$ cat src/rtl/oled_spi_arbiter.sv
// Round-robin, burst-granular arbiter that feeds one SPI master from NREQ byte streams.
// The grant is held from the first byte of a burst to its last byte, or until an idle timeout releases it.
module oled_spi_arbiter #(
    parameter int NREQ        = 2,
    parameter int DATA_W      = 8,
    parameter int TIMEOUT_CYC = 1024
) (
    input  logic                     sclk,
    input  logic                     reset,
    input  logic [NREQ-1:0]          req_valid,
    input  logic [NREQ*DATA_W-1:0]   req_data,
    input  logic [NREQ-1:0]          req_dc,
    input  logic [NREQ-1:0]          req_last,
    output logic [NREQ-1:0]          req_ready,
    output logic [NREQ-1:0]          grant,
    output logic                     spi_start,
    output logic [DATA_W-1:0]        spi_data,
    output logic                     spi_dc,
    input  logic                     spi_busy,
    input  logic                     spi_done,
    output logic                     timeout_err
);

    localparam int IDX_W = $clog2(NREQ);
    localparam int CNT_W = $clog2(TIMEOUT_CYC);

    typedef enum logic [1:0] {
        S_IDLE,
        S_OWN,
        S_XFER
    } state_t;

    state_t              r_state;
    logic [NREQ-1:0]     r_grant;
    logic [IDX_W-1:0]    r_owner;
    logic [IDX_W-1:0]    r_rr;
    logic [CNT_W-1:0]    r_cnt;
    logic                r_last;
    logic                r_spi_start;
    logic [DATA_W-1:0]   r_spi_data;
    logic                r_spi_dc;
    logic                r_timeout_err;

    logic                w_found;
    logic [IDX_W-1:0]    w_win;
    logic                w_sel_valid;
    logic [DATA_W-1:0]   w_sel_data;
    logic                w_sel_dc;
    logic                w_sel_last;
    logic                w_accept;
    logic                w_own_open;

    // Search starts one past the previous owner so every requester gets a turn.
    always_comb begin
        w_found = 1'b0;
        w_win   = '0;
        for (int k = 1; k <= NREQ; k++) begin
            if (!w_found && req_valid[(int'(r_rr) + k) % NREQ]) begin
                w_found = 1'b1;
                w_win   = IDX_W'((int'(r_rr) + k) % NREQ);
            end
        end
    end

    assign w_sel_valid = req_valid[r_owner];
    assign w_sel_data  = req_data[int'(r_owner) * DATA_W +: DATA_W];
    assign w_sel_dc    = req_dc[r_owner];
    assign w_sel_last  = req_last[r_owner];
    assign w_own_open  = (r_state == S_OWN) && !spi_busy;
    assign w_accept    = w_own_open && w_sel_valid;

    for (genvar gi = 0; gi < NREQ; gi++) begin : g_ready
        assign req_ready[gi] = w_own_open && (r_owner == IDX_W'(gi));
    end

    always_ff @(posedge sclk or posedge reset) begin
        if (reset) begin
            r_state       <= S_IDLE;
            r_grant       <= '0;
            r_owner       <= '0;
            r_rr          <= IDX_W'(NREQ - 1);
            r_cnt         <= '0;
            r_last        <= 1'b0;
            r_spi_start   <= 1'b0;
            r_spi_data    <= '0;
            r_spi_dc      <= 1'b0;
            r_timeout_err <= 1'b0;
        end else begin
            r_spi_start   <= 1'b0;
            r_timeout_err <= 1'b0;
            case (r_state)
                S_IDLE: begin
                    if (w_found) begin
                        r_grant <= {{(NREQ-1){1'b0}}, 1'b1} << w_win;
                        r_owner <= w_win;
                        r_cnt   <= '0;
                        r_state <= S_OWN;
                    end else begin
                        r_grant <= '0;
                    end
                end
                S_OWN: begin
                    if (w_accept) begin
                        r_last      <= w_sel_last;
                        r_spi_data  <= w_sel_data;
                        r_spi_dc    <= w_sel_dc;
                        r_spi_start <= 1'b1;
                        r_state     <= S_XFER;
                    end else if (r_cnt == CNT_W'(TIMEOUT_CYC - 1)) begin
                        // Stalled owner: drop the burst so others are not locked out.
                        r_grant       <= '0;
                        r_timeout_err <= 1'b1;
                        r_rr          <= r_owner;
                        r_state       <= S_IDLE;
                    end else begin
                        r_cnt <= r_cnt + 1'b1;
                    end
                end
                S_XFER: begin
                    if (spi_done) begin
                        if (r_last) begin
                            r_grant <= '0;
                            r_rr    <= r_owner;
                            r_state <= S_IDLE;
                        end else begin
                            r_cnt   <= '0;
                            r_state <= S_OWN;
                        end
                    end
                end
                default: r_state <= S_IDLE;
            endcase
        end
    end

    assign grant       = r_grant;
    assign spi_start   = r_spi_start;
    assign spi_data    = r_spi_data;
    assign spi_dc      = r_spi_dc;
    assign timeout_err = r_timeout_err;

endmodule

$ cat config.mk
export PLATFORM = asap7
export DESIGN_NAME = oled_spi_arbiter
export DESIGN_NICKNAME = d
export VERILOG_FILES = /design/src/rtl/oled_spi_arbiter.sv
export SDC_FILE = /design/constraint.sdc
export NUM_CORES = 1
export LEC_CHECK = 0
export BUFFER_PORTS_ARGS = -buffer_cell BUFx2_ASAP7_75t_R
export CORE_MARGIN = 2
export CORE_UTILIZATION = 55
export CORNER = TC
export CTS_CLUSTER_DIAMETER = 10
export CTS_CLUSTER_SIZE = 40
export DETAILED_ROUTE_END_ITERATION = 7
export PLACE_DENSITY = 0.85
export SYNTH_ARGS = -nofsm -noshare
export SYNTH_HDL_FRONTEND = slang
export SYNTH_SLANG_ARGS = --single-unit
$ cat constraint.sdc
# times in ps, capacitances in fF
create_clock -name sclk -period 780 [get_ports sclk]
set_clock_uncertainty 15 [all_clocks]
set_input_delay 156 -clock sclk [delete_from_list [all_inputs] [get_ports sclk]]
set_output_delay 156 -clock sclk [all_outputs]
set_load 10 [all_outputs]
==> flow_summary.json, run 1 <==
{
  "cp-start-kind": "flop",
  "port_buffers": 40,
  "synth_top_cells_by_count": "35 x INVx1, 28 x DFFASRHQNx1, 20 x AO21x1",
  "die_area_um2": 111,
  "h-tree-depth": 1,
  "drc": 0,
  "cp.arrival_ps": 306,
  "max_freq_ghz": 2.10,
  "cts_tree": "done",
  "die_w_um": 10.6,
  "rr_endpoint": "r_cnt[1]",
  "via_count": 1828,
  "clockBufferDepth": 2,
  "clk_latency_ps": 51,
  "drt_wl_total_um": 480,
  "cts-root-buf": "BUFx2",
  "setup_viol": 0,
  "synth_warnings": 1,
  "max-vdd-ir-drop_mv": 2.07,
  "synth_top_area_share_pct": 44.9,
  "grt_pass1_wl_um": 751,
  "dp_hpwl_um": 372,
  "syn_inst": 182,
  "grt_use_total_pct": 5.12,
  "p_per_area_nw_per_um2": 7790,
  "initial_core_util_pct": 58.7,
  "num_rows": 23,
  "holdPathEnd": "r_last",
  "ios": 41,
  "rsz0062_at_grt": "no",
  "synth_top_area_cell": "DFFASRHQNx1",
  "post_cts.repair.setup_buffers": 0,
  "path_class": "flop to output pin",
  "wl_per_cell_um": 1.64,
  "drt_iter0_drc": 51,
  "slew_violations": 0,
  "clk_pin_slew_ps": 45,
  "required_ps": 609,
  "area_growth_pct": 22.3,
  "synthDistinctLibCells": 23,
  "ys_seq_elements": 28,
  "insertedDiodeCount": 0,
  "cts.sinks": 28,
  "coreArea_um2": 40.2,
  "drv_cap": 0,
  "relSlewSlack_pct": 62.5,
  "min_from": "r_last",
  "synth.most_common_cell": "INVx1",
  "ys_seq_area_share_pct": 44.9,
  "stdcell_count": 292,
  "cts_buffers": 3,
  "drive_above_1_share_pct": 32.5,
  "vias_per_cell": 6.26,
  "setup.worst_path.end_class": "output pin",
  "hold_violations": 0,
  "ys_async_sr_fraction_pct": 100,
  "worst_pin_slew_ps": 120,
  "cts_resized": 0,
  "syn_area_per_cell_um2": 0.130,
  "critPathMaxFanout": 15,
  "dr.pass1.iters": 4,
  "final_nets": 273,
  "fin_tns_setup_ps": 0,
  "grt_pass1_vias": 1596,
  "synth_ff_type": "DFFASRHQNx1",
  "hold_path.class": "flop to flop",
  "cts_hold_buf": 0,
  "gp_congestion": 0.537,
  "regToRegSetupSlack_ps": 338,
  "r2r_cells": 5,
  "r2r_start": "r_owner",
  "synth_area_um2": 23.6,
  "synth_area_leaders": "DFFASRHQNx1 45%, AO21x1 7.4%, INVx1 6.5%",
  "p_leak_uw": 0.0192,
  "min_period_ps": 477,
  "grt_max_degree": 29,
  "grt_overflow": 0,
  "period_share_pct": 61.2,
  "antenna_left": 0,
  "holdPathStages": 1,
  "die_y_um": 10.6,
  "status": "complete, no violations",
  "dp_cells": 288
}
==> critical path, stage by stage (launching register included) <==
cell and delay, ps:
DFFASRHQNx1 102, INVx1 79, NOR2x1 28, BUFx2 42
==> metrics by stage <==
step | worst slack, ps | hold WS [ps] | power [uW] | util (%) | cell area (um2)
finish | 303 | 43.4 | 225 | 71.8 | 28.9
global route | 290 | 46.7 | 233 | 71.8 | 28.9
CTS | 305 | 43.5 | 226 | 71.8 | 28.9
detailed placement | 313 | 46.5 | 206 | 70.8 | 28.5
global placement | 315 | 45.9 | 205 | 70.8 | 28.5
floorplan | 332 | 43.2 | 189 | - | 24.8
==> power breakdown <==
| group | switching [uW] | internal, uW | leakage [uW] |
|---|---|---|---|
| Clock | 12.1 | 8.31 | 0.000443 |
| Sequential | 11.8 | 57.3 | 0.00466 |
| Combinational | 85.7 | 49.8 | 0.0141 |
==> flip-flops by register name (all words and copies together) (netlist names), 2 cells and up <==
name	flops
r_cnt	10
spi_data	8
grant	2
r_state	2
==> area by class of cell <==
type | instances | area, um2
Clock buffer | 4 | 0.394
Tie cell | 28 | 1.22
Tap cell | 46 | 1.34
Inverter | 35 | 1.53
Timing Repair Buffer | 41 | 3.00
Fill cell | 230 | 11.4
Sequential cell | 28 | 10.6
Multi-Input combinational cell | 110 | 10.8
==> placed cells by master, fill, tap and decap left out <==
cell	netlist	layout
OR4x1	4	4
AND3x1	6	6
OA211x2	2	2
AO22x2	1	1
BUFx3	0	1
DFFASRHQNx1	28	28
AOI22x1	1	1
OR3x1	11	11
OA21x2	14	14
AND2x2	15	15
BUFx8	0	1
INVx1	35	35
OAI21x1	1	1
AO221x1	4	4
BUFx2	7	43
AOI21x1	3	3
AND4x1	9	9
OR2x2	2	2
OA221x2	1	1
OR5x1	3	3
TIEHIx1	1	28
AO21x1	20	20
NAND2x1	7	7
NOR2x1	6	6
==> per-layer routing <==
metal,wire length (um),GRT usage (%)
M4,42,1.16
M6,0,0
M2,182,11.5
M5,34,2.79
M3,220,9.59
M7,0,0
==> how the worst max path moves through the flow <==
stage	start	to	cells past startpoint
after floorplan	spi_busy	req_ready[0]	3
after global placement	spi_busy	req_ready[1]	4
after detailed placement	spi_busy	req_ready[1]	4
after CTS	r_state[1]	req_ready[0]	4
after global routing	r_owner	req_ready[0]	3
final	r_owner	req_ready[0]	3
==> cells by family (layout without fill, tap and decap cells) <==
group / Yosys count / in the layout / synth area share [%]
AND/OR/NAND/NOR: 63 / 63 / 24.5
AO/OA/AOI/OAI: 47 / 47 / 21.1
buffers and inverters: 43 / 80 / 9.26
flip-flops: 28 / 28 / 44.9
other: 1 / 28 / 0.185
(Power assumes the default switching activity.)
==> run 2, diff against run 1 <==
CORE_UTILIZATION = 49   (was 55)
PLACE_DENSITY = 0.8   (was 0.85)
clock period = 390 ps   (was 780 ps; I/O delays follow)
==> run 2 against run 1 <==
Clock power grew 100%. Worst setup slack got worse by 280 ps. Global-route usage about the same. Register-to-register slack worse by 310 ps. Utilization decreased by 7.9 points. Die area grew 7.5%. Sequential cell count stayed put.
==> flow_summary.json, run 2 (synthesis gave the netlist of run 1 again) <==
{
  "status": "complete, no violations",
  "drc": 0,
  "via_count": 1846,
  "p_per_area_nw_per_um2": 15600,
  "die_area_um2": 120,
  "path_class": "flop to output pin",
  "final_common_cell": "BUFx2",
  "grt_pass1_vias": 1717,
  "hold_violations": 0,
  "num_rows": 25,
  "dr.pass1.iters": 2,
  "die_w_um": 10.9,
  "die_y_um": 10.9,
  "fin_tns_setup_ps": 0,
  "required_ps": 297,
  "slew_violations": 0,
  "grt_max_degree": 17,
  "max_freq_ghz": 2.69,
  "clkPwrFrac_pct": 9.0,
  "finish.utilization_pct": 63.9,
  "h-tree-depth": 1,
  "clockBufferDepth": 2,
  "final_nets": 279,
  "ios": 41,
  "drt_iter0_drc": 48,
  "final.fill_count": 277,
  "drv_cap": 0,
  "initial_core_util_pct": 51.0,
  "rsz0062_at_grt": "no",
  "drive_above_1_share_pct": 34.1,
  "antenna_left": 0,
  "vias_per_cell": 6.11,
  "internal_power_uw": 239,
  "drt_wl_total_um": 506,
  "setup.worst_path.end_class": "output pin",
  "max-vdd-ir-drop_mv": 4.19,
  "combPwrFrac_pct": 61.8,
  "relSlewSlack_pct": 62.8,
  "wl_per_cell_um": 1.68,
  "critPathMaxFanout": 14,
  "cts_tree": "done",
  "clk_latency_ps": 53,
  "grt_pass1_wl_um": 816,
  "pwr-share-seq_pct": 29.2,
  "largest_reg_flops": 10,
  "grt_overflow": 0,
  "worst_pin_slew_ps": 119,
  "port_buffers": 40,
  "cts_hold_buf": 0,
  "insertedDiodeCount": 0,
  "cp.arrival_ps": 278,
  "dp_hpwl_um": 401,
  "hold_path.class": "input port to async pin",
  "p_sw_uw": 222,
  "clk_pin_slew_ps": 48,
  "min_period_ps": 371,
  "period_share_pct": 95.2,
  "cts_buffers": 3,
  "p_leak_uw": 0.0200,
  "switching_share_pct": 48.2,
  "cts-root-buf": "BUFx2",
  "gp_congestion": 0.539,
  "setup_viol": 0,
  "cp-start-kind": "flop",
  "most-common-layout-cells": "43 x BUFx2, 35 x INVx1, 28 x DFFASRHQNx1, 28 x TIEHIx1, 20 x AO21x1",
  "area_growth_pct": 25.2,
  "coreArea_um2": 46.3,
  "top_register": "r_cnt",
  "cts.sinks": 28,
  "grt_use_total_pct": 5.08
}
==> run 2: cell count changes in the layout (fill, tap and decap cells not counted) <==
cell,before,now
BUFx3,1,6
BUFx6f,0,1
==> run 2: worst max-delay path, stage by stage (launching register included) <==
cell and delay (ps):
DFFASRHQNx1 100, INVx1 29, BUFx3 37, NOR2x1 17, BUFx2 38
==> run 2: per-stage QoR <==
step	hold WS (ps)	total power (uW)	setup slack (ps)	instance area, um2	instances
after floorplan	43.2	378	51.8	24.8	209
after global placement	47.4	419	38.2	29.1	297
after detailed placement	50.2	422	31.6	29.1	297
after CTS	31.2	462	7.33	29.5	301
after global routing	31.0	478	2.91	29.6	302
final	30.0	462	18.9	29.6	302
==> run 2: path summary, 6_finish.rpt <==
kind / from / slack [ps] / depth (start not counted) / endpoint
setup / recovery: r_owner / 19 / 4 / req_ready[0]
hold / removal: reset / 30 / 2 / grant[0]
setup reg to reg: r_cnt[2] / 25 / 5 / r_cnt[4]
hold reg to reg: r_last / 47 / 1 / r_last
max in group asynchronous: reset / 243 / 3 / r_rr
min in group sclk: spi_done / 37 / 3 / r_state[1]
==> run 2: what timing repair did <==
| action | 4_1_cts | 5_1_grt |
|---|---|---|
| setup buffers | 0 | 1 |
| resized for setup | 0 | 0 |
| endpoints found under the hold margin | 0 | 0 |
| endpoints found under the setup margin | 0 | 2 |
==> run 2: final cells by class <==
cell class / instances / area [um2] / share of cell area, %
clock buffers: 4 / 0.394 / 1.33
inverters: 35 / 1.53 / 5.17
multi-input cells: 110 / 10.8 / 36.4
flip-flops and latches: 28 / 10.6 / 35.9
well taps: 50 / 1.46 / 4.93
tie cells: 28 / 1.22 / 4.14
repair buffers: 47 / 3.59 / 12.1
==> run 2: power groups by stage <==
stage          Sequential, uW  Clock (uW)  Combinational [uW]
5_1_grt                   138        44.0                 296
3_3_place_gp              138           0                 281
2_1_floorplan             133           0                 245
4_1_cts                   136        41.9                 283
3_5_place_dp              139           0                 282
6_report                  135        41.4                 285
==> run 2: routing by layer <==
layer / part of all wire [%] / routed length, um / track usage (%) / up-vias
M4: 7.5 / 38 / 0.924 / 25
M5: 5.9 / 30 / 2.34 / 0
M7: 0 / 0 / 0 / -
M1: - / - / - / 726
M6: 0 / 0 / 0 / 0
M2: 37 / 187 / 11.0 / 986
M3: 49 / 249 / 10.4 / 109
==> run 3, diff against run 2 <==
CORE_UTILIZATION = 36   (was 49)
PLACE_DENSITY = 0.63   (was 0.8)
==> run 3 against run 2 <==
Cell count rose by 3.6%. Sequential cell count did not move. Hold slack worse by 9.8 ps.
==> flow_summary.json, run 3 (synthesis gave the netlist of run 1 again) <==
{
  "status": "complete, no violations",
  "rsz0062_at_grt": "no",
  "worst_pin_slew_ps": 93.9,
  "wl_per_cell_um": 1.65,
  "die_y_um": 12.1,
  "final.fill_count": 365,
  "h-tree-depth": 1,
  "max_freq_ghz": 2.65,
  "hold_path.class": "input port to async pin",
  "clockBufferDepth": 2,
  "period_share_pct": 96.8,
  "dp_hpwl_um": 411,
  "coreArea_um2": 63.0,
  "critPathMaxFanout": 8,
  "drv_cap": 0,
  "drt_wl_total_um": 515,
  "slew_violations": 0,
  "min_period_ps": 378,
  "hold_violations": 0,
  "clk_latency_ps": 53,
  "dp_cells": 306,
  "grt_use_total_pct": 4.19,
  "dr.pass1.iters": 3,
  "port_buffers": 40,
  "grt_overflow": 0,
  "required_ps": 297,
  "top_register": "r_cnt",
  "p_per_area_nw_per_um2": 15600,
  "final_common_cell": "BUFx2",
  "stdcell_count": 313,
  "p_leak_uw": 0.0203,
  "largest_reg_flops": 10,
  "cts_tree": "done",
  "die_area_um2": 146,
  "cts.sinks": 28,
  "cts_hold_buf": 0,
  "insertedDiodeCount": 0,
  "most-common-layout-cells": "43 x BUFx2, 35 x INVx1, 28 x DFFASRHQNx1, 28 x TIEHIx1, 20 x AO21x1",
  "vias_per_cell": 5.81,
  "clk_pin_slew_ps": 48,
  "cpPeakStageDelay_ps": 68,
  "cp-start-kind": "flop",
  "relSlewSlack_pct": 70.7,
  "grt_pass1_vias": 1605,
  "cp.arrival_ps": 285,
  "final_nets": 282,
  "drt_iter0_drc": 74,
  "max-vdd-ir-drop_mv": 3.44,
  "via_count": 1818,
  "setup_viol": 0,
  "cp_slowest_cell": "DFFASRHQNx1",
  "antenna_left": 0,
  "cts_buffers": 3,
  "cts-root-buf": "BUFx2",
  "gp_congestion": 0.522,
  "num_rows": 29,
  "setup.worst_path.end_class": "output pin",
  "ios": 41,
  "drive_above_1_share_pct": 34.9,
  "initial_core_util_pct": 37.5,
  "area_growth_pct": 27.1,
  "grt_pass1_wl_um": 808,
  "drc": 0,
  "die_w_um": 12.1,
  "grt_max_degree": 19,
  "fin_tns_setup_ps": 0,
  "path_class": "flop to output pin",
  "crit_chain": "INVx1, OR3x1, BUFx3, NOR2x1, BUFx2"
}
==> run 3: changes by cell type in the layout (fill, tap and decap cells not counted) <==
cell    previous run  this run
BUFx3              6        10
BUFx6f             1         0
==> run 3: layout make-up <==
cell class                 instances  area [um2]  area share, %
multi-input combinational        110        10.8           35.9
inverter                          35        1.53           5.10
clock buffer                       4       0.394           1.31
tap                               58        1.69           5.63
tie                               28        1.22           4.08
sequential                        28        10.6           35.4
timing repair buffer              50        3.79           12.6
==> run 3: final timing paths <==
check,slack (ps),endpoint,depth (start not counted),start
max reg2reg,23,r_cnt[4],5,r_cnt[2]
min,20,r_cnt[1],2,reset
max,12,req_ready[1],5,r_state[1]
min in group sclk,39,r_last,4,req_last[0]
max in group asynchronous,258,r_cnt[6],3,reset
min reg2reg,43,r_last,1,r_last
==> run 3: what timing repair did <==
action	4_1_cts	5_1_grt
endpoints found under the setup margin	0	2
gates resized for setup	0	0
setup buffers	0	3
==> run 3: through the flow <==
step                      worst slack [ps]  cell area, um2  utilization (%)  total power [uW]  hold slack [ps]
final                                 12.5            30.0             47.7               468             20.2
after global routing                  1.51            30.0             47.7               485             22.0
after CTS                             8.82            29.8             47.2               465             21.5
after detailed placement              28.3            29.4             46.6               424             45.8
after global placement                37.9            29.4             46.6               423             45.4
after floorplan                       51.8            24.8                -               378             43.2
==> run 3: critical path, delay by kind of cell, from the launching register on <==
family                 cells  cell delay (ps)
flip-flops                 1               68
AND/OR/NAND/NOR            2               64
buffers and inverters      3               97
==> run 3: where the power goes <==
part | internal, uW | total [uW] | switching (uW) | leakage (uW)
logic | 113 | 292 | 180 | 0.0152
registers | 115 | 133 | 18.8 | 0.00466
clock network | 16.6 | 42.0 | 25.4 | 0.000443
total | 244 | 468 | 224 | 0.0203
==> run 3: routing by layer <==
layer | global-route usage (%) | wire (um) | vias up | share of wire (%)
M1 | - | - | 732 | -
M2 | 10.0 | 215 | 966 | 42
M3 | 7.45 | 230 | 94 | 45
M4 | 1.02 | 37 | 26 | 7.2
M5 | 2.07 | 31 | 0 | 6.0
M6 | 0 | 0 | 0 | 0
M7 | 0 | 0 | - | 0
